The PDK used here is IHP SG13G2 with a modified .lib file: the timing, capacitance and power values were changed, while the .lef, .gds and wire RC files are unchanged. All results below are for the modified .lib, and differ from what the original PDK gives.

`src/rtl/wb_port_scheduler_if.sv`:
```
// Bundles the write-back, LLU, register-file and hazard-probe signals of the
// write-port scheduler. The slave modport is the scheduler's view; the master
// modport is the view of the surrounding pipeline.
interface wb_port_scheduler_if #(
  parameter int DATA_W = 32,
  parameter int DEPTH  = 4
) ();
  localparam int CW = $clog2(DEPTH) + 1;

  // write-back stage request
  logic              pipe_we;
  logic [5:0]        pipe_addr;
  logic [DATA_W-1:0] pipe_data;
  // long-latency unit result handshake
  logic              llu_valid;
  logic              llu_ready;
  logic [5:0]        llu_addr;
  logic [DATA_W-1:0] llu_data;
  // register-file write port
  logic              rf_we;
  logic [5:0]        rf_addr;
  logic [DATA_W-1:0] rf_data;
  // pipeline control and hazard probe
  logic              stall_req;
  logic [5:0]        chk_addr;
  logic              chk_hit;
  logic [CW-1:0]     q_count;

  modport slave (
    input  pipe_we, pipe_addr, pipe_data,
    input  llu_valid, llu_addr, llu_data,
    output llu_ready,
    output rf_we, rf_addr, rf_data,
    output stall_req,
    input  chk_addr,
    output chk_hit, q_count
  );

  modport master (
    output pipe_we, pipe_addr, pipe_data,
    output llu_valid, llu_addr, llu_data,
    input  llu_ready,
    input  rf_we, rf_addr, rf_data,
    input  stall_req,
    output chk_addr,
    input  chk_hit, q_count
  );
endinterface

```
`src/rtl/wb_port_scheduler.sv`:
```
// Purpose: arbitrates the single register-file write port between write-back (priority) and a queued LLU.
// Latency: selected write appears on rf_* one edge later; an LLU result needs at least two edges.
// Backpressure: llu_ready drops when the queue is full; stall_req holds the pipe when full or starved.
//
// Ports: clk/reset (async, active-high) plain; everything else through bus (slave modport):
//   pipe_* write-back request, llu_* LLU result handshake, rf_* registered write port,
//   stall_req pipeline hold, chk_addr/chk_hit hazard probe, q_count queue occupancy.
module wb_port_scheduler #(
  parameter int DATA_W       = 32,
  parameter int DEPTH        = 4,
  parameter int STARVE_LIMIT = 8
) (
  input  logic                 clk,
  input  logic                 reset,
  wb_port_scheduler_if.slave   bus
);
  localparam int PW = $clog2(DEPTH);
  localparam int CW = PW + 1;
  localparam int SW = $clog2(STARVE_LIMIT + 1);
  localparam logic [CW-1:0] FULL = CW'(DEPTH);
  localparam logic [SW-1:0] SLIM = SW'(STARVE_LIMIT);

  // queue storage; payload is not reset, validity lives in r_vld
  logic [5:0]        r_q_addr [DEPTH];
  logic [DATA_W-1:0] r_q_data [DEPTH];
  logic [DEPTH-1:0]  r_vld;
  logic [DEPTH-1:0]  r_kill;
  logic [PW-1:0]     r_head;
  logic [PW-1:0]     r_tail;
  logic [CW-1:0]     r_count;
  logic [SW-1:0]     r_starve;
  logic              r_rf_we;
  logic [5:0]        r_rf_addr;
  logic [DATA_W-1:0] r_rf_data;

  logic w_full;
  logic w_empty;
  logic w_stall;
  logic w_llu_ready;
  logic w_wb_acc;
  logic w_deq;
  logic w_push;
  logic w_head_kill;
  logic w_chk_hit;

  assign w_full  = (r_count == FULL);
  assign w_empty = (r_count == '0);

  // Both handshake outputs come from registered state only; reset forces them low.
  assign w_stall     = !reset && (w_full || (r_starve == SLIM));
  assign w_llu_ready = !reset && !w_full;

  // A stalled stage re-presents its write later, so pipe_we is ignored while stalling.
  assign w_wb_acc = !w_stall && bus.pipe_we && (bus.pipe_addr != 6'd0);
  assign w_deq    = !w_empty && (w_stall || !w_wb_acc);

  // Writes to r0 are handshaken but never queued.
  assign w_push      = bus.llu_valid && w_llu_ready && (bus.llu_addr != 6'd0);
  assign w_head_kill = r_kill[r_head];

  always_comb begin
    w_chk_hit = 1'b0;
    for (int i = 0; i < DEPTH; i++) begin
      if (r_vld[i] && !r_kill[i] && (r_q_addr[i] == bus.chk_addr))
        w_chk_hit = 1'b1;
    end
    if (bus.chk_addr == 6'd0 || reset)
      w_chk_hit = 1'b0;
  end

  // payload write at the tail
  always_ff @(posedge clk) begin
    if (w_push) begin
      r_q_addr[r_tail] <= bus.llu_addr;
      r_q_data[r_tail] <= bus.llu_data;
    end
  end

  // Per-entry valid/kill. The tail slot is never valid when a push happens, so a
  // same-cycle write-back cannot kill the entry being enqueued (it is younger).
  always_ff @(posedge clk or posedge reset) begin
    if (reset) begin
      r_vld  <= '0;
      r_kill <= '0;
    end else begin
      for (int i = 0; i < DEPTH; i++) begin
        if (w_push && (r_tail == PW'(i))) begin
          r_vld[i]  <= 1'b1;
          r_kill[i] <= 1'b0;
        end else if (w_deq && (r_head == PW'(i))) begin
          r_vld[i]  <= 1'b0;
          r_kill[i] <= 1'b0;
        end else if (w_wb_acc && r_vld[i] && (r_q_addr[i] == bus.pipe_addr)) begin
          r_kill[i] <= 1'b1;
        end
      end
    end
  end

  // pointers, occupancy and starvation counter
  always_ff @(posedge clk or posedge reset) begin
    if (reset) begin
      r_head   <= '0;
      r_tail   <= '0;
      r_count  <= '0;
      r_starve <= '0;
    end else begin
      if (w_push) r_tail <= r_tail + PW'(1);
      if (w_deq)  r_head <= r_head + PW'(1);
      case ({w_push, w_deq})
        2'b10:   r_count <= r_count + CW'(1);
        2'b01:   r_count <= r_count - CW'(1);
        default: r_count <= r_count;
      endcase
      if (w_deq || w_empty)
        r_starve <= '0;
      else if (w_wb_acc && (r_starve != SLIM))
        r_starve <= r_starve + SW'(1);
    end
  end

  // registered write port; a killed head frees its slot but writes nothing
  always_ff @(posedge clk or posedge reset) begin
    if (reset) begin
      r_rf_we   <= 1'b0;
      r_rf_addr <= '0;
      r_rf_data <= '0;
    end else begin
      r_rf_we <= w_wb_acc || (w_deq && !w_head_kill);
      if (w_wb_acc) begin
        r_rf_addr <= bus.pipe_addr;
        r_rf_data <= bus.pipe_data;
      end else if (w_deq && !w_head_kill) begin
        r_rf_addr <= r_q_addr[r_head];
        r_rf_data <= r_q_data[r_head];
      end
    end
  end

  assign bus.llu_ready = w_llu_ready;
  assign bus.stall_req = w_stall;
  assign bus.rf_we     = r_rf_we;
  assign bus.rf_addr   = r_rf_addr;
  assign bus.rf_data   = r_rf_data;
  assign bus.chk_hit   = w_chk_hit;
  assign bus.q_count   = reset ? '0 : r_count;
endmodule

```
`src/flat_wrapper.sv`:
```
// flat-port wrapper written by rule: the top's interface ports become plain ports
module wb_port_scheduler_flat 
#(
  parameter int DATA_W       = 32,
  parameter int DEPTH        = 4,
  parameter int STARVE_LIMIT = 8
)
  (clk, reset, bus_pipe_we, bus_pipe_addr, bus_pipe_data, bus_llu_valid, bus_llu_addr, bus_llu_data, bus_llu_ready, bus_rf_we, bus_rf_addr, bus_rf_data, bus_stall_req, bus_chk_addr, bus_chk_hit, bus_q_count);
  wb_port_scheduler_if #(.DATA_W(DATA_W), .DEPTH(DEPTH)) bus_i ();
  input  logic clk;
  input  logic reset;
  input wire logic [$bits(bus_i.pipe_we)-1:0] bus_pipe_we;
  input wire logic [$bits(bus_i.pipe_addr)-1:0] bus_pipe_addr;
  input wire logic [$bits(bus_i.pipe_data)-1:0] bus_pipe_data;
  input wire logic [$bits(bus_i.llu_valid)-1:0] bus_llu_valid;
  input wire logic [$bits(bus_i.llu_addr)-1:0] bus_llu_addr;
  input wire logic [$bits(bus_i.llu_data)-1:0] bus_llu_data;
  output wire logic [$bits(bus_i.llu_ready)-1:0] bus_llu_ready;
  output wire logic [$bits(bus_i.rf_we)-1:0] bus_rf_we;
  output wire logic [$bits(bus_i.rf_addr)-1:0] bus_rf_addr;
  output wire logic [$bits(bus_i.rf_data)-1:0] bus_rf_data;
  output wire logic [$bits(bus_i.stall_req)-1:0] bus_stall_req;
  input wire logic [$bits(bus_i.chk_addr)-1:0] bus_chk_addr;
  output wire logic [$bits(bus_i.chk_hit)-1:0] bus_chk_hit;
  output wire logic [$bits(bus_i.q_count)-1:0] bus_q_count;
  assign bus_i.pipe_we = bus_pipe_we;
  assign bus_i.pipe_addr = bus_pipe_addr;
  assign bus_i.pipe_data = bus_pipe_data;
  assign bus_i.llu_valid = bus_llu_valid;
  assign bus_i.llu_addr = bus_llu_addr;
  assign bus_i.llu_data = bus_llu_data;
  assign bus_llu_ready = bus_i.llu_ready;
  assign bus_rf_we = bus_i.rf_we;
  assign bus_rf_addr = bus_i.rf_addr;
  assign bus_rf_data = bus_i.rf_data;
  assign bus_stall_req = bus_i.stall_req;
  assign bus_i.chk_addr = bus_chk_addr;
  assign bus_chk_hit = bus_i.chk_hit;
  assign bus_q_count = bus_i.q_count;
  wb_port_scheduler #(.DATA_W(DATA_W), .DEPTH(DEPTH), .STARVE_LIMIT(STARVE_LIMIT)) u_core (.clk(clk), .reset(reset), .bus(bus_i));
endmodule
```
`config.mk`:
```
export PLATFORM = ihp-sg13g2
export DESIGN_NAME = wb_port_scheduler_flat
export DESIGN_NICKNAME = d
export VERILOG_FILES = /design/src/rtl/wb_port_scheduler_if.sv /design/src/rtl/wb_port_scheduler.sv /design/src/flat_wrapper.sv
export SDC_FILE = /design/constraint.sdc
export NUM_CORES = 1
export LEC_CHECK = 0
export BUFFER_PORTS_ARGS = -buffer_cell sg13g2_buf_4
export CORE_MARGIN = 20
export CORE_UTILIZATION = 59
export CTS_BUF_LIST = sg13g2_buf_4 sg13g2_buf_8
export DETAILED_ROUTE_END_ITERATION = 8
export LIB_FILES = /design/modified/sg13g2_stdcell_typ_1p20V_25C.lib
export PLACE_DENSITY = 0.83
export SLEW_MARGIN = 20
export SYNTH_ARGS = -nofsm -noshare
export SYNTH_HDL_FRONTEND = slang
export SYNTH_SLANG_ARGS = --single-unit
export TNS_END_PERCENT = 30
```
`constraint.sdc`:
```
create_clock -name clk -period 2.18 [get_ports clk]
set_input_delay 0.436 -clock clk [delete_from_list [all_inputs] [get_ports clk]]
set_output_delay 0.436 -clock clk [all_outputs]
set_load 0.01 [all_outputs]
```
`ihp-sg13g2_excerpts/config.mk`:
```
# Excerpt of ihp-sg13g2/config.mk
# The design's config.mk overrides what is set with ?=.
export DONT_USE_CELLS += \
sg13g2_lgcp_1 \
sg13g2_sighold \
sg13g2_slgcp_1 \
sg13g2_dfrbp_2
export IO_PLACER_V ?= Metal2
export IO_PLACER_H ?= Metal3
export MIN_ROUTING_LAYER    ?= Metal2
export MAX_ROUTING_LAYER    ?= Metal5
```
`ihp-sg13g2_excerpts/tech.lef`:
```
# Excerpt of ihp-sg13g2/lef/sg13g2_tech.lef
LAYER Metal2
  TYPE ROUTING ;
  DIRECTION VERTICAL ;
  PITCH 0.48 ;
  WIDTH 0.20 ;
END Metal2
LAYER Metal3
  TYPE ROUTING ;
  DIRECTION HORIZONTAL ;
  PITCH 0.42 ;
  WIDTH 0.20 ;
END Metal3
LAYER Metal4
  TYPE ROUTING ;
  DIRECTION VERTICAL ;
  PITCH 0.48 ;
  WIDTH 0.20 ;
END Metal4
LAYER Metal5
  TYPE ROUTING ;
  DIRECTION HORIZONTAL ;
  PITCH 0.42 ;
  WIDTH 0.20 ;
END Metal5
# Excerpt of ihp-sg13g2/lef/sg13g2_stdcell.lef
SITE CoreSite
  CLASS CORE ;
  SIZE 0.48 BY 3.78 ;
END CoreSite
```
`ihp-sg13g2_excerpts/setRC.tcl`:
```
# Excerpt of ihp-sg13g2/setRC.tcl
# Resistance in kohm and capacitance in pF, per um of wire. Final timing uses extracted values instead.
set_layer_rc -layer Metal2 -resistance 2.53519E-03 -capacitance 1.69121E-04
set_layer_rc -layer Metal3 -resistance 1.54329E-03 -capacitance 1.82832E-04
set_layer_rc -layer Metal4 -resistance 6.31424E-04 -capacitance 1.66454E-04
set_layer_rc -layer Metal5 -resistance 6.84051E-04 -capacitance 8.57431E-05
set_wire_rc -signal -resistance 2.07259E-03 -capacitance 1.73072E-04
set_wire_rc -clock -resistance 2.48603E-03 -capacitance 1.44812E-04
```
`ihp-sg13g2_excerpts/modified/cells.lib`:
```
/* Modified .lib (not the original IHP SG13G2 values) */
/* Excerpt of the modified library that the flow read. It holds, for a selection of cell families,
   the type with the most total area after synthesis (run 1). It also covers part of the worst setup
   path after layout (run 1). Some of that path's arcs have their delay table, with only the index
   points near the path's slews and loads. Of an arc's conditions, only those that set its delay on
   the path are kept. The other tables are samples, cut to their first index points. Everything else
   is left out. */
/* /design/modified/sg13g2_stdcell_typ_1p20V_25C.lib (modified) */
library (sg13g2_stdcell_typ_1p20V_25C) {
  delay_model : table_lookup;
  capacitive_load_unit (1,pf);
  leakage_power_unit : "1pW";
  time_unit : "1ns";
  voltage_unit : "1V";
  nom_voltage : 1.2;
  power_lut_template (POWER_7x7ds1) {
    variable_1 : input_transition_time;
    variable_2 : total_output_net_capacitance;
  }
  lu_table_template (TIMING_DELAY_7x7ds1) {
    variable_1 : input_net_transition;
    variable_2 : total_output_net_capacitance;
  }
  power_lut_template (passive_POWER_7x1ds1) {
    variable_1 : input_transition_time;
  }
  cell (sg13g2_a21oi_1) {
    area : 9.072;
    cell_leakage_power : 225.52;
    pin (Y) {
      direction : "output";
      function : "!((A1*A2)+B1)";
      max_capacitance : 0.3;
      timing () {
        related_pin : "A1";
        timing_sense : negative_unate;
        timing_type : combinational;
        cell_rise (TIMING_DELAY_7x7ds1) {
          index_1 ("0.0186, 0.0966, 0.174");
          index_2 ("0.001, 0.0234, 0.039");
          values ( \
            "0.0431574, 0.164407, 0.247237", \
            "0.066836, 0.194269, 0.277489", \
            "0.0797977, 0.219376, 0.303655" \
          );
        }
      }
    }
    pin (A1) {
      direction : "input";
      capacitance : 0.00319476;
    }
    pin (A2) {
      direction : "input";
      capacitance : 0.00323246;
    }
    pin (B1) {
      direction : "input";
      capacitance : 0.00305099;
    }
  }
  cell (sg13g2_and2_1) {
    area : 9.072;
    cell_leakage_power : 165.132;
    pin (X) {
      direction : "output";
      function : "(A*B)";
      max_capacitance : 0.3;
      timing () {
        related_pin : "A";
        timing_sense : positive_unate;
        timing_type : combinational;
        cell_rise (TIMING_DELAY_7x7ds1) {
          index_1 ("0.0186, 0.0966, 0.174");
          index_2 ("0.001, 0.0234");
          values ( \
            "0.0437563, 0.0891541", \
            "0.0650016, 0.111042", \
            "0.0789433, 0.125529" \
          );
        }
      }
    }
    pin (A) {
      direction : "input";
      capacitance : 0.00345788;
    }
    pin (B) {
      direction : "input";
      capacitance : 0.00344912;
    }
  }
  cell (sg13g2_buf_4) {
    area : 14.5152;
    pin (X) {
      direction : "output";
      function : "A";
      max_capacitance : 1.2;
      timing () {
        related_pin : "A";
        timing_sense : positive_unate;
        timing_type : combinational;
        cell_rise (TIMING_DELAY_7x7ds1) {
          index_1 ("0.0186, 0.0966");
          index_2 ("0.001, 0.0936");
          values ( \
            "0.0552729, 0.114248", \
            "0.0877984, 0.147696" \
          );
        }
      }
    }
    pin (A) {
      direction : "input";
      capacitance : 0.00492386;
    }
  }
  cell (sg13g2_buf_8) {
    area : 23.5872;
    cell_leakage_power : 852.009;
    pin (X) {
      direction : "output";
      function : "A";
      max_capacitance : 2.4;
    }
    pin (A) {
      direction : "input";
      capacitance : 0.0113925;
    }
  }
  cell (sg13g2_dfrbpq_1) {
    area : 48.9888;
    cell_leakage_power : 878.088;
    pin (Q) {
      direction : "output";
      function : "IQ";
      max_capacitance : 0.3;
      timing () {
        related_pin : "CLK";
        timing_sense : non_unate;
        timing_type : rising_edge;
        cell_rise (TIMING_DELAY_7x7ds1) {
          index_1 ("0.0186, 0.0966, 0.174");
          index_2 ("0.001, 0.0234, 0.039");
          values ( \
            "0.123486, 0.175029, 0.209249", \
            "0.153168, 0.205165, 0.239476", \
            "0.173446, 0.225348, 0.25965" \
          );
        }
      }
    }
    pin (CLK) {
      direction : "input";
      capacitance : 0.00409913;
      internal_power () {
        rise_power (passive_POWER_7x1ds1) {
          index_1 ("0.0186, 0.0966, 0.174");
          values ( \
            "0.013698, 0.013219, 0.0132518" \
          );
        }
      }
    }
    pin (D) {
      direction : "input";
      capacitance : 0.00210104;
    }
    pin (RESET_B) {
      direction : "input";
      capacitance : 0.00752826;
    }
    ff (IQ,IQN) {
      clear : "RESET_B'";
      clocked_on : "CLK";
      next_state : "D";
    }
  }
  cell (sg13g2_inv_1) {
    area : 5.4432;
    cell_leakage_power : 94.5048;
    pin (Y) {
      direction : "output";
      function : "!(A)";
      max_capacitance : 0.3;
      timing () {
        related_pin : "A";
        timing_sense : negative_unate;
        timing_type : combinational;
        cell_rise (TIMING_DELAY_7x7ds1) {
          index_1 ("0.0186, 0.0966");
          index_2 ("0.001, 0.0234");
          values ( \
            "0.0115162, 0.0475423", \
            "0.0223067, 0.0713322" \
          );
        }
      }
    }
    pin (A) {
      direction : "input";
      capacitance : 0.0041578;
    }
  }
  cell (sg13g2_mux2_1) {
    area : 18.144;
    cell_leakage_power : 379.362;
    pin (X) {
      direction : "output";
      function : "(!S*A0)+(S*A1)";
      max_capacitance : 0.3;
      timing () {
        related_pin : "A0";
        timing_sense : positive_unate;
        timing_type : combinational;
        cell_rise (TIMING_DELAY_7x7ds1) {
          index_1 ("0.0186, 0.0966");
          index_2 ("0.001, 0.0234, 0.039");
          values ( \
            "0.0645429, 0.122237, 0.158501", \
            "0.0935559, 0.151521, 0.187865" \
          );
        }
      }
      internal_power () {
        related_pin : "S";
        rise_power (POWER_7x7ds1) {
          index_1 ("0.0186, 0.0966");
          index_2 ("0.001, 0.0234");
          values ( \
            "0.0163382, 0.0170233", \
            "0.0161738, 0.0168241" \
          );
        }
      }
    }
    pin (A0) {
      direction : "input";
      capacitance : 0.00328105;
    }
    pin (A1) {
      direction : "input";
      capacitance : 0.00340384;
    }
    pin (S) {
      direction : "input";
      capacitance : 0.00595937;
    }
  }
  cell (sg13g2_nand2_1) {
    area : 7.2576;
    cell_leakage_power : 129.181;
    pin (Y) {
      direction : "output";
      function : "!(A*B)";
      max_capacitance : 0.3;
    }
    pin (A) {
      direction : "input";
      capacitance : 0.00383829;
    }
    pin (B) {
      direction : "input";
      capacitance : 0.0039609;
    }
  }
  cell (sg13g2_nand4_1) {
    area : 10.8864;
    pin (Y) {
      direction : "output";
      function : "!(A*B*C*D)";
      max_capacitance : 0.3;
      timing () {
        related_pin : "C";
        timing_sense : negative_unate;
        timing_type : combinational;
        cell_fall (TIMING_DELAY_7x7ds1) {
          index_1 ("0.0186, 0.0966, 0.174");
          index_2 ("0.001, 0.0234");
          values ( \
            "0.0704788, 0.228831", \
            "0.0933076, 0.255521", \
            "0.109259, 0.278721" \
          );
        }
      }
    }
    pin (A) {
      direction : "input";
      capacitance : 0.00381847;
    }
    pin (B) {
      direction : "input";
      capacitance : 0.00400375;
    }
    pin (C) {
      direction : "input";
      capacitance : 0.00402866;
    }
    pin (D) {
      direction : "input";
      capacitance : 0.00398912;
    }
  }
  cell (sg13g2_nor2b_1) {
    area : 9.072;
    cell_leakage_power : 263.121;
    pin (Y) {
      direction : "output";
      function : "!(A+!B_N)";
      max_capacitance : 0.3;
    }
    pin (A) {
      direction : "input";
      capacitance : 0.00342047;
    }
    pin (B_N) {
      direction : "input";
      capacitance : 0.00265114;
    }
  }
  cell (sg13g2_nor3_1) {
    area : 9.072;
    pin (Y) {
      direction : "output";
      function : "!(A+B+C)";
      max_capacitance : 0.3;
      timing () {
        related_pin : "B";
        timing_sense : negative_unate;
        timing_type : combinational;
        cell_rise (TIMING_DELAY_7x7ds1) {
          index_1 ("0.0186, 0.0966");
          index_2 ("0.001, 0.0234");
          values ( \
            "0.0534966, 0.202624", \
            "0.0723622, 0.22417" \
          );
        }
      }
    }
    pin (A) {
      direction : "input";
      capacitance : 0.00352285;
    }
    pin (B) {
      direction : "input";
      capacitance : 0.00353604;
    }
    pin (C) {
      direction : "input";
      capacitance : 0.00339155;
    }
  }
  cell (sg13g2_nor4_1) {
    area : 10.8864;
    pin (Y) {
      direction : "output";
      function : "!(A+B+C+D)";
      max_capacitance : 0.3;
      timing () {
        related_pin : "C";
        timing_sense : negative_unate;
        timing_type : combinational;
        cell_fall (TIMING_DELAY_7x7ds1) {
          index_1 ("0.0966, 0.174");
          index_2 ("0.001, 0.0234, 0.039");
          values ( \
            "0.0443884, 0.0958778, 0.123728", \
            "0.0571936, 0.123024, 0.15524" \
          );
        }
      }
      timing () {
        related_pin : "D";
        timing_sense : negative_unate;
        timing_type : combinational;
        cell_rise (TIMING_DELAY_7x7ds1) {
          index_1 ("0.0966, 0.174, 0.3294");
          index_2 ("0.001, 0.0234");
          values ( \
            "0.0718053, 0.27462", \
            "0.0860528, 0.294947", \
            "0.106672, 0.338201" \
          );
        }
      }
    }
    pin (A) {
      direction : "input";
      capacitance : 0.0034945;
    }
    pin (B) {
      direction : "input";
      capacitance : 0.00351351;
    }
    pin (C) {
      direction : "input";
      capacitance : 0.00347763;
    }
    pin (D) {
      direction : "input";
      capacitance : 0.00331413;
    }
  }
  cell (sg13g2_o21ai_1) {
    area : 9.072;
    cell_leakage_power : 207.69;
    pin (Y) {
      direction : "output";
      function : "!((A1+A2)*B1)";
      max_capacitance : 0.3;
      timing () {
        related_pin : "A1";
        timing_sense : negative_unate;
        timing_type : combinational;
        cell_rise (TIMING_DELAY_7x7ds1) {
          index_1 ("0.0186, 0.0966, 0.174");
          index_2 ("0.001, 0.0234, 0.039");
          values ( \
            "0.0374312, 0.125231, 0.185351", \
            "0.053395, 0.143378, 0.203656", \
            "0.063775, 0.158908, 0.219407" \
          );
        }
      }
    }
    pin (A1) {
      direction : "input";
      capacitance : 0.00515847;
    }
    pin (A2) {
      direction : "input";
      capacitance : 0.00511112;
    }
    pin (B1) {
      direction : "input";
      capacitance : 0.00491073;
    }
  }
  cell (sg13g2_or4_1) {
    area : 14.5152;
    cell_leakage_power : 202.298;
    pin (X) {
      direction : "output";
      function : "(A+B+C+D)";
      max_capacitance : 0.3;
      timing () {
        related_pin : "A";
        timing_sense : positive_unate;
        timing_type : combinational;
        cell_rise (TIMING_DELAY_7x7ds1) {
          index_1 ("0.0186, 0.0966");
          index_2 ("0.001, 0.0234, 0.039");
          values ( \
            "0.041881, 0.0850584, 0.112453", \
            "0.0685906, 0.111673, 0.139077" \
          );
        }
      }
    }
    pin (A) {
      direction : "input";
      capacitance : 0.00269136;
    }
    pin (B) {
      direction : "input";
      capacitance : 0.00259704;
    }
    pin (C) {
      direction : "input";
      capacitance : 0.00256297;
    }
    pin (D) {
      direction : "input";
      capacitance : 0.00247758;
    }
  }
  cell (sg13g2_tiehi) {
    area : 7.2576;
    cell_leakage_power : 113.229;
    pin (L_HI) {
      direction : "output";
      function : "1";
    }
  }
  cell (sg13g2_xnor2_1) {
    area : 14.5152;
    cell_leakage_power : 253.197;
    pin (Y) {
      direction : "output";
      function : "!(A^B)";
      max_capacitance : 0.3;
      timing () {
        related_pin : "B";
        timing_sense : positive_unate;
        timing_type : combinational;
        when : "A";
        cell_rise (TIMING_DELAY_7x7ds1) {
          index_1 ("0.0186, 0.0966, 0.174");
          index_2 ("0.001, 0.0234, 0.039");
          values ( \
            "0.0660297, 0.130849, 0.172373", \
            "0.0973211, 0.163602, 0.205512", \
            "0.118029, 0.185177, 0.227287" \
          );
        }
      }
      internal_power () {
        related_pin : "B";
        rise_power (POWER_7x7ds1) {
          index_1 ("0.0186, 0.0966");
          index_2 ("0.001, 0.0234");
          values ( \
            "0.0121706, 0.01212", \
            "0.0116547, 0.0118959" \
          );
        }
      }
    }
    pin (A) {
      direction : "input";
      capacitance : 0.00798294;
    }
    pin (B) {
      direction : "input";
      capacitance : 0.0072254;
    }
  }
}
```
(results with the modified .lib)
## Cells and area after synthesis (run 1), for the excerpt's cell types

Cells by type:

| cell | number | area (um^2) |
|---|---|---|
| dfrbpq_1 | 210 | 10287.6 |
| mux2_1 | 168 | 3048.2 |
| xnor2_1 | 29 | 420.9 |
| buf_8 | 17 | 401.0 |
| a21oi_1 | 38 | 344.7 |
| o21ai_1 | 36 | 326.6 |
| nor2b_1 | 34 | 308.4 |
| nand2_1 | 42 | 304.8 |
| nor4_1 | 14 | 152.4 |
| buf_4 | 9 | 130.6 |
| nand4_1 | 9 | 98.0 |
| nor3_1 | 5 | 45.4 |
| and2_1 | 4 | 36.3 |
| inv_1 | 6 | 32.7 |
| or4_1 | 2 | 29.0 |
| tiehi | 1 | 7.3 |
| types not in the excerpt (18) | 155 | 2687.1 |
| total | 779 | 18661.1 |

## Worst setup path after layout (run 1), arc by arc

With extracted wires. A load is pins plus wire; the timer also models wire resistance, so a delay can differ from the table's value at that load.

- Kind: input to output
- Input arrival: 0.4360 ns

Arcs:

| cell | timing arc | edge in and out | wire delay to the input (ns) | slew at the input (ns) | output load (pF) | arc delay (ns) |
|---|---|---|---|---|---|---|
| buf_4 | A to X | rise to rise | 0.0001 | 0.0001 | 0.0455 | 0.0751 |
| xnor2_1 | B to Y | rise to rise | 0.0015 | 0.0464 | 0.0061 | 0.0921 |
| nand4_1 | C to Y | rise to fall | 0.0001 | 0.0808 | 0.0101 | 0.1540 |
| nor4_1 | D to Y | fall to rise | 0.0002 | 0.1301 | 0.0065 | 0.1287 |
| nor4_1 | C to Y | rise to fall | 0.0001 | 0.1315 | 0.0053 | 0.0613 |
| nor3_1 | B to Y | fall to rise | 0.0000 | 0.0392 | 0.0059 | 0.0911 |
| buf_4 | A to X | rise to rise | 0.0001 | 0.0848 | 0.0132 | 0.0906 |

- Data arrival time: 1.1312 ns
- Data required time: 1.7440 ns
- Path slack: 0.6128 ns

(results with the modified .lib)
==> summary.txt, run 1 <==
Worst slew pin tran: 0.342 ns
Main combinational cell family by area after synthesis: multiplexers
Post-synth top area cell: dfrbpq_1
Final hold violations: 0
# rows: 46
List of most frequent post-synthesis cells: dfrbpq_1, mux2_1, nand2_1
DRT Wirelength: 33100 microns
Hold Crit Class: reg2reg
Fin util: 71.7%
RSZ-0062 raised after global routing: false
Cells after Synth: 779
DIE AREA: 0.0475 sq mm
Core Area: 0.0309 sq mm
Max-slew headroom: 86.4%
P_int: 15.7 mW
Ys Warns: 1
Post-CTS Setup Inserts: 0
Aggregate negative setup slack: 0 ns
Switching portion of total power: 20.6%
Clock H-tree levels: 2
I/O Pins: 131
Power Total: 19.8 mW
#FFs+latches synth: 210
First-pass GRT wire length: 51200 microns
Clock latency on the worst-skew pair: 0.22 ns
Critical path required time: 1.74 ns
Dpl ws: 0.445 ns
Share of cells above drive strength 1: 16.0%
GR Overflow Total: 0
Layout Nets: 1189
Final setup vio count: 0
Layout area overhead: 18.7%
Synth cell types: 34
Clock root buffer: buf_8
Avg Synthesized Cell Area: 24.0 sq um
Placer Congestion: 0.533
Die Wd: 218 microns
Non-Filler Instances: 1103
Metal3 routed WL: 14400 microns
Area of the multi-input gates: 0.00748 sq mm
Die H: 218 microns
Max-fanout violation count: 0
DR vias/cell: 5.85
Placed Instances: 1069
Count of hold-fix buffers inserted at cts: 0
Initial antenna violation count: 0
Lkg Pwr: 1250 nW
Layout Skew: 0.00397 ns
DRT antenna net count: 0
Compound-Gate Fraction of Synth Area: 3.91%
Crit path time final: 1.57 ns
Mux share of post-synthesis cell area: 24.3%
PwrDens: 892 mW/mm^2
Synth top area cells: dfrbpq_1, mux2_1, mux4_1
Metal4 WL: 604 microns
Busiest layer in global routing: Metal2
Comb power frac: 32.7%
Clock group share of total power: 13.7%
GRT Metal2 Usage: 23.7%
DR pass1 iterations: 4
Clock buffer depth: 3
Total GRT Usage: 9.28%
Critical Path Fanout Max: 5
Most numerous cell in the Yosys netlist: dfrbpq_1
1st-iter DRT viols: 293
Yosys top cell area share: 55.1%
CTS Buf Count: 32
Antenna diode count: 0
Max Cap Viol: 0
CTS tree: built
Top_reg_cell synth: dfrbpq_1
Fillcell total: 1344
CP arrival: 1.13 ns
Metal2 Wirelength: 18100 microns
I/O Buffers: 130
Hpwl dp: 25700 microns
Metal3 Use GR: 14.4%
# resized after CTS: 0
Sequential share of power: 53.6%
Initial Util: 60.4%
FF+latch area: 0.0103 sq mm
WL/cell: 30.0 microns
Post-synthesis simple-gate area fraction: 7.42%
Maximum operating frequency: 638 MHz
Maximum vdd ir drop: 7570 uV
Setup crit end kind: output pin
Status: finished clean
Syn Std Cell Area: 0.0187 sq mm
Post-synthesis xor/xnor area fraction: 4.43%
Fin crit share: 71.9%
# Taps: 0
Number of global-route vias before repair: 6951
Vias post-DR: 6449
Psw: 4.07 mW
Slew Viols, Final: 0
Final setup margin: 0.613 ns
Clk slew on worst S/H paths: 0.03 ns
Metal4 usage: 0.148%
Clk sinks: 210
CP Launch Type: primary input
Largest net degree at the start of global routing: 9
Post-synthesis sequential area ratio: 55.1%
Crit path kind: in2out
Drt drc: 0
cell families (layout without fill, tap and decap cells):
group                  Yosys count  in the layout
buffers and inverters           73            246
AND/OR/NAND/NOR                153            153
AO/OA/AOI/OAI                   78             78
flip-flops                     210            210
other                            1            152
multiplexers                   207            207
XOR/XNOR                        57             57
state kept, by name (all words and copies together), names as in the netlist, 3 cells and up:
register and count:
u_core.r_starve 4, u_core.r_q_addr 24, u_core.bus.rf_addr 6, u_core.r_q_data 128
u_core.bus.rf_data 32, u_core.r_vld 4, u_core.r_count 3, u_core.r_kill 4
routing by layer:
metal / part of all wire, % / vias to the layer above
Metal1: - / 3483
Metal2: 55 / 2881
Metal3: 43 / 83
Metal4: 1.8 / 2
Metal5: 0.012 / -
cell usage in the layout, fill, tap and decap left out, drive strengths merged:
master / n
mux2: 168
mux4: 39
tiehi: 152
nand2: 42
a221oi: 4
nor2: 20
and3: 1
buf: 238
nor4: 14
a21oi: 38
nand3b: 4
nand3: 6
o21ai: 36
and2: 4
and4: 2
nand2b: 4
xor2: 28
or3: 2
nor2b: 35
or2: 2
nand4: 9
xnor2: 29
nor3: 6
or4: 2
inv: 8
dfrbpq: 210
path summary, 6_finish.rpt:
check	cells past startpoint	from	end	slack (ns)
worst max-delay path	7	bus_chk_addr[1]	bus_chk_hit	0.61
worst min-delay path	2	u_core.r_vld[0]$_DFFE_PP0P_	u_core.r_vld[0]$_DFFE_PP0P_	0.24
worst max register to register	7	u_core.r_head[0]$_DFFE_PP0P_	u_core.bus.rf_data[16]$_DFFE_PP0P_	0.68
worst min register to register	2	u_core.r_vld[0]$_DFFE_PP0P_	u_core.r_vld[0]$_DFFE_PP0P_	0.24
max in group asynchronous	6	reset	u_core.r_vld[0]$_DFFE_PP0P_	0.87
min in group asynchronous	3	reset	u_core.bus.rf_addr[2]$_DFFE_PP0P_	0.60
stage by stage:
| step | hold slack [ns] | instance area, sq um |
|---|---|---|
| 2_1_floorplan | 0.225 | 19800 |
| 3_3_place_gp | 0.236 | 21400 |
| 3_5_place_dp | 0.238 | 21400 |
| 4_1_cts | 0.244 | 22200 |
| 5_1_grt | 0.256 | 22200 |
| 6_report | 0.244 | 22200 |
worst max-delay path, cell delays in order:
cell	delay, ns
buf_4	0.08
xnor2_1	0.09
nand4_1	0.15
nor4_1	0.13
nor4_1	0.06
nor3_1	0.09
buf_4	0.09
power groups by stage:
stage | combinational (mW) | sequential (mW) | clock [mW]
floorplan | 5.37 | 10.4 | 0
global placement | 6.41 | 10.6 | 0
detailed placement | 6.46 | 10.7 | 0
CTS | 6.50 | 10.6 | 2.72
global route | 6.85 | 10.8 | 2.85
finish | 6.47 | 10.6 | 2.70
layout make-up:
cell class                      instances  share of cell area (%)
Timing Repair Buffer                  205                    11.1
Inverter                                7                   0.180
Sequential cell                       210                    46.4
Clock buffer                           33                    3.51
Clock inverter                          1                  0.0819
Multi-Input combinational cell        495                    33.7
Tie cell                              152                    4.98
(Power assumes the default switching activity.)
==> run 2: changes to the inputs <==
- ABC_AREA: default -> 1
- CORE_UTILIZATION: 59 -> 54
- PLACE_DENSITY: 0.83 -> 0.8
- clock period: 2.18 -> 1.33 ns (I/O delays scaled with it)
(results with the modified .lib)
==> summary.txt, run 2 <==
Status: finished clean
# rows: 48 (+4.3%)
Clock latency on the worst-skew pair: 0.22 ns (about the same)
Clk sinks: 210 (unchanged)
Count of hold-fix buffers inserted at cts: 0 (unchanged)
Area post-placement: 0.0221 sq mm (+3.3%)
Reg2reg end: u_core.bus.rf_data[2]$_DFFE_PP0P_
I/O Pins: 131 (unchanged)
Post-CTS Setup Inserts: 0 (unchanged)
Vias post-DR: 8787 (+36%)
FF-to-FF Start: u_core.r_head[0]$_DFFE_PP0P_
Critical Path Fanout Max: 4 (-1)
Post-synthesis sequential area ratio: 55.3% (+0.13 points)
Hold Path End: u_core.r_q_addr[1][2]$_DFFE_PP_
Worst hold start: bus_llu_addr[2]
Final hold violations: 0 (unchanged)
Ys Warns: 1 (unchanged)
Max-slew headroom: 88.4% (+2.0 points)
Number of global-route vias before repair: 9160 (+32%)
Placed Instances: 1496 (+40%)
Worst slew pin tran: 0.291 ns (-0.0509 ns)
First-pass GRT wire length: 60800 microns (+19%)
Layout Nets: 1616 (+36%)
Largest Register: u_core.r_q_data
Final instance area: 0.0229 sq mm (+3.3%)
Final setup vio count: 0 (unchanged)
CTS Buf Count: 32 (unchanged)
Post-synth top area cell: dfrbpq_1
Switching portion of total power: 25.4% (+4.8 points)
Maximum operating frequency: 811 MHz
DRT antenna net count: 0 (unchanged)
Cells after Synth: 1166 (+50%)
Lkg Pwr: 1480 nW (+19%)
Fillcell total: 1638 (+22%)
Avg Synthesized Cell Area: 16.0 sq um (-33%)
Min-Delay Path Depth: 3 (+1)
Maximum vdd ir drop: 32300 uV (+330%)
Yosys top cell area share: 55.3% (+0.13 points)
Comb power frac: 28.2% (-4.5 points)
GR Overflow Total: 0 (unchanged)
Initial antenna violation count: 0 (unchanged)
Hpwl dp: 31000 microns (+21%)
Drt drc: 0 (unchanged)
Clock root buffer: buf_8
P_int: 22.2 mW (+42%)
Syn Std Cell Area: 0.0186 sq mm (-0.21%)
Share of cells above drive strength 1: 17.4% (+1.4 points)
I/O Buffers: 130 (unchanged)
# resized after CTS: 0 (unchanged)
Placer Congestion: 0.535 (+0.43%)
Initial Util: 55.4% (-5.0 points)
List of most frequent post-synthesis cells: nand2_1, o21ai_1, dfrbpq_1
1st-iter DRT viols: 477 (+63%)
Fin crit share: 92.7%
# Taps: 0 (unchanged)
DRT Wirelength: 39100 microns (+18%)
Hold Crit Class: in2reg
Synth top area cells: dfrbpq_1, o21ai_1, nand2_1
Total GRT Usage: 10.0% (+0.75 points)
Clock buffer depth: 3 (unchanged)
Slew Viols, Final: 0 (unchanged)
CP arrival: 0.97 ns (-0.16 ns)
Critical path required time: 1.06 ns (-0.68 ns)
Most frequent cells in the layout: nand2_1, o21ai_1, dfrbpq_1
Synth cell types: 32 (-5.9%)
Clk slew on worst S/H paths: 0.03 ns (about the same)
Die Wd: 226 microns (+3.6%)
Layout area overhead: 22.9%
Non-Filler Instances: 1530 (+39%)
DR pass1 iterations: 4 (unchanged)
Largest net degree at the start of global routing: 9 (unchanged)
Clock group share of total power: 14.9% (+1.2 points)
CP Launch Type: flop
Sequential share of power: 56.9% (+3.3 points)
Antenna diode count: 0 (unchanged)
Max Cap Viol: 0 (unchanged)
RSZ-0062 raised after global routing: false
R2R Setup Slk: 0.15 ns (-0.53 ns)
Max-fanout violation count: 0 (unchanged)
Max reg flops: 128 (unchanged)
Crit path time final: 1.23 ns
Psw: 7.56 mW (+86%)
WL/cell: 25.6 microns (-15%)
CTS tree: built
Die H: 226 microns (+3.6%)
Setup crit end kind: output pin
Crit path kind: reg2out
PwrDens: 1300 mW/mm^2 (+46%)
Clock H-tree levels: 2 (unchanged)
Core Area: 0.0336 sq mm (+8.9%)
DR vias/cell: 5.74 (-1.8%)
#FFs+latches synth: 210 (unchanged)
Reg2reg path depth: 10 (+3)
DIE AREA: 0.0509 sq mm (+7.3%)
Fin util: 68.1% (-3.7 points)
Top_reg_cell synth: dfrbpq_1
Layout Skew: 0.00911 ns (+0.00513 ns)
run 2: cell count changes in the layout (fill, tap and decap cells not counted), sizes merged, moves of 8 or more:
cell   before  now
nor4       14    6
xnor2      29   16
a22oi       0   83
mux2      168    5
nor3        6   14
o21ai      36  215
xor2       28    0
nor2       20   99
mux4       39    0
inv         8  131
nand2      42  216
buf       238  279
run 2: power groups by stage:
stage / logic (mW) / registers, mW / clock network (mW)
2_1_floorplan: 5.75 / 16.7 / 0
3_3_place_gp: 8.13 / 17.0 / 0
3_5_place_dp: 8.35 / 17.0 / 0
4_1_cts: 8.38 / 16.9 / 4.45
5_1_grt: 9.12 / 17.2 / 4.67
6_report: 8.41 / 17.0 / 4.45
run 2: per-stage QoR:
step                power, mW  setup slack (ns)  hold WS (ns)  setup TNS, ns
CTS                      29.8            0.0394         0.161              0
global route             31.0           0.00559         0.158              0
global placement         25.1            0.0755         0.217              0
floorplan                22.4            0.0278         0.206              0
detailed placement       25.4          -0.00848         0.217        -0.0125
finish                   29.8            0.0966         0.177              0
run 2: kinds of logic (layout without fill, tap and decap cells):
group	count (synthesis)	in the layout	synth area share (%)
buffers and inverters	197	410	8.20
xor gates and xnor gates	16	16	1.25
and+or+nand+nor	392	392	17.1
DFF	210	210	55.3
other	1	152	0.0390
muxes	5	5	0.487
AOI/OAI and AO/OA	345	345	17.7
run 2: worst max path at each step:
stage | to | slack, ns | start
3_5_place_dp | u_core.r_q_data[3][12]$_DFFE_PP_ | -0.008 | bus_llu_addr[0]
3_3_place_gp | u_core.r_q_data[3][15]$_DFFE_PP_ | 0.08 | bus_llu_addr[1]
5_1_grt | bus_chk_hit | 0.006 | u_core.r_q_addr[3][0]$_DFFE_PP_
4_1_cts | bus_chk_hit | 0.04 | u_core.r_q_addr[1][4]$_DFFE_PP_
2_1_floorplan | u_core.bus.rf_addr[0]$_DFFE_PP0P_ | 0.03 | reset
6_report | bus_chk_hit | 0.1 | u_core.r_q_addr[1][4]$_DFFE_PP_
run 2: layout make-up:
type | count | area [sq um] | area share, %
Clock buffer | 33 | 778 | 3.40
Sequential cell | 210 | 10300 | 45.0
Clock inverter | 1 | 18.1 | 0.0793
Multi-Input combinational cell | 758 | 6820 | 29.8
Timing Repair Buffer | 246 | 3150 | 13.8
Tie cell | 152 | 1100 | 4.82
Inverter | 130 | 726 | 3.17
run 2: per-layer routing:
layer | vias up | GRT usage, % | routed length [microns]
Metal1 | 4612 | - | -
Metal2 | 3939 | 24.1 | 19900
Metal3 | 229 | 16.8 | 17900
Metal4 | 7 | 0.0775 | 1220
Metal5 | - | 0 | 60
run 2: worst max-delay path, stage by stage (launching register included):
cell,delay [ns]
dfrbpq_1,0.16
inv_1,0.06
nor2_1,0.05
nor3_2,0.08
nand4_1,0.13
o21ai_1,0.08
nor2_1,0.04
nor2b_1,0.05
buf_4,0.08
==> run 3: changes to the inputs <==
- CORE_UTILIZATION: 54 -> 59
- PLACE_DENSITY: 0.8 -> 0.83
- REMOVE_ABC_BUFFERS: default -> 1
- SKIP_CTS_REPAIR_TIMING: default -> 1
- clock period: 1.33 -> 1.2 ns (I/O delays scaled with it)
(results with the modified .lib)
==> summary.txt, run 3 (synthesized netlist as in run 2, its figures left out) <==
Metal4 WL: 1890 microns (+55%)
First-pass GRT wire length: 61700 microns (+1.5%)
# Taps: 0 (unchanged)
DR vias/cell: 5.84 (+1.7%)
Clock latency on the worst-skew pair: 0.23 ns (about the same)
Crit path time final: 1.15 ns
Hpwl dp: 31000 microns (+0.25%)
Layout Nets: 1658 (+2.6%)
Clk slew on worst S/H paths: 0.03 ns (about the same)
Drt drc: 0 (unchanged)
DR pass1 iterations: 5 (+1)
1st-iter DRT viols: 492 (+3.1%)
Final instance area: 0.0237 sq mm (+3.7%)
Fin crit share: 95.7%
Setup crit end kind: output pin
Crit path kind: reg2out
DRT Wirelength: 39800 microns (+1.7%)
Die H: 218 microns (-3.6%)
Largest net degree at the start of global routing: 9 (unchanged)
Worst slew pin tran: 0.227 ns (-0.0645 ns)
Total GRT Usage: 10.9% (+0.88 points)
Clock buffer depth: 3 (unchanged)
DIE AREA: 0.0474 sq mm (-7.0%)
DRT antenna net count: 0 (unchanged)
Die Wd: 218 microns (-3.6%)
I/O Pins: 131 (unchanged)
Number of global-route vias before repair: 9302 (+1.6%)
Vias post-DR: 9180 (+4.5%)
CP arrival: 0.91 ns (-0.06 ns)
PwrDens: 1420 mW/mm^2 (+8.7%)
# rows: 46 (-4.2%)
Most frequent cells in the layout: o21ai_1, nand2_1, dfrbpq_1
Final setup margin: 0.0511 ns (-0.0455 ns)
Max Cap Viol: 0 (unchanged)
Critical path required time: 0.96 ns (-0.10 ns)
Layout area overhead: 27.5%
CTS Buf Count: 32 (unchanged)
Critical Path Fanout Max: 4 (unchanged)
GR Overflow Total: 0 (unchanged)
Power Total: 33.6 mW (+13%)
Area post-placement: 0.0228 sq mm (+3.2%)
I/O Buffers: 130 (unchanged)
Maximum operating frequency: 870 MHz
Metal3 routed WL: 17100 microns (-4.6%)
Final setup vio count: 0 (unchanged)
CTS tree: built
Largest Register: u_core.r_q_data
Status: finished clean
Clk sinks: 210 (unchanged)
Initial antenna violation count: 0 (unchanged)
Share of cells above drive strength 1: 20.1% (+2.7 points)
Slew Viols, Final: 0 (unchanged)
Most common cell after layout, fill and taps aside: o21ai_1
Max-fanout violation count: 0 (unchanged)
Layout Skew: 0.0140 ns (+0.00494 ns)
Antenna diode count: 0 (unchanged)
Final hold violations: 0 (unchanged)
Core Area: 0.0308 sq mm (-8.4%)
Maximum vdd ir drop: 23300 uV (-28%)
Placer Congestion: 0.530 (-1.1%)
Dpl ws: 0.0130 ns (+0.0215 ns)
Lkg Pwr: 1080 nW (-28%)
Aggregate negative setup slack: 0 ns (unchanged)
Hold WS: 0.143 ns (-0.0345 ns)
Metal2 Wirelength: 20700 microns (+4.0%)
WL/cell: 25.3 microns (-1.0%)
Hold Crit Class: in2reg
Initial Util: 60.5% (+5.1 points)
Max-slew headroom: 91.0% (+2.6 points)
Clock H-tree levels: 2 (unchanged)
Max reg flops: 128 (unchanged)
Clock root buffer: buf_8
CP Launch Type: flop
## run 3: changes by cell type in the layout (fill, tap and decap cells not counted), moves of 4 or more
cell | previous run | this run
nor2_2 | 10 | 14
buf_1 | 60 | 81
nor3_2 | 3 | 7
buf_8 | 52 | 66
buf_16 | 0 | 6
nor3_1 | 11 | 7
dfrbpq_1 | 209 | 192
dfrbpq_2 | 1 | 18
nor2_1 | 89 | 85
## run 3: power breakdown
group	internal, mW	switching [mW]
combinational	5.14	4.75
clock	2.71	2.20
sequential	17.3	1.54
total	25.1	8.49
## run 3: layout make-up
class | count | area, sq um
Clock buffer | 33 | 778
Clock inverter | 1 | 18.1
Fill cell | 1319 | 7060
Inverter | 130 | 728
Multi-Input combinational cell | 758 | 6880
Sequential cell | 210 | 10300
Tie cell | 152 | 1100
Timing Repair Buffer | 288 | 3910
## run 3: through the flow
| step | util [%] | instances |
|---|---|---|
| 2_1_floorplan | - | 1250 |
| 3_3_place_gp | 73.9 | 1532 |
| 3_5_place_dp | 73.9 | 1532 |
| 4_1_cts | 76.5 | 1566 |
| 5_1_grt | 77.1 | 1572 |
| 6_report | 77.1 | 1572 |
## run 3: path summary, 6_finish.rpt
path                                                      endpoint                         startpoint  cells after the start  slack (ns)
max in group asynchronous       u_core.bus.rf_data[11]$_DFFE_PP0P_                              reset                      4        0.45
min in group asynchronous        u_core.bus.rf_data[9]$_DFFE_PP0P_                              reset                      3        0.49
worst min-delay path               u_core.r_q_addr[1][2]$_DFFE_PP_                    bus_llu_addr[2]                      3        0.14
worst max register to register  u_core.bus.rf_data[21]$_DFFE_PP0P_       u_core.r_head[0]$_DFFE_PP0P_                      8        0.07
worst min register to register   u_core.bus.rf_addr[4]$_DFFE_PP0P_  u_core.bus.rf_addr[4]$_DFFE_PP0P_                      2        0.22
worst max-delay path                                   bus_chk_hit    u_core.r_q_addr[2][4]$_DFFE_PP_                      7        0.05
## run 3: worst max-delay path, stage by stage (launching register included)
cell	delay (ns)
dfrbpq_2	0.17
xnor2_1	0.12
nor3_2	0.06
nand4_1	0.13
o21ai_1	0.05
nor2_2	0.04
nor2b_2	0.04
buf_4	0.07
## run 3: routing by layer
metal   share of wire, %  track usage [%]  vias to the layer above
Metal2                52             27.3                     4117
Metal3                43             17.2                      336
Metal5              0.22                0                        -
Metal1                 -                -                     4710
Metal4               4.8            0.352                       17
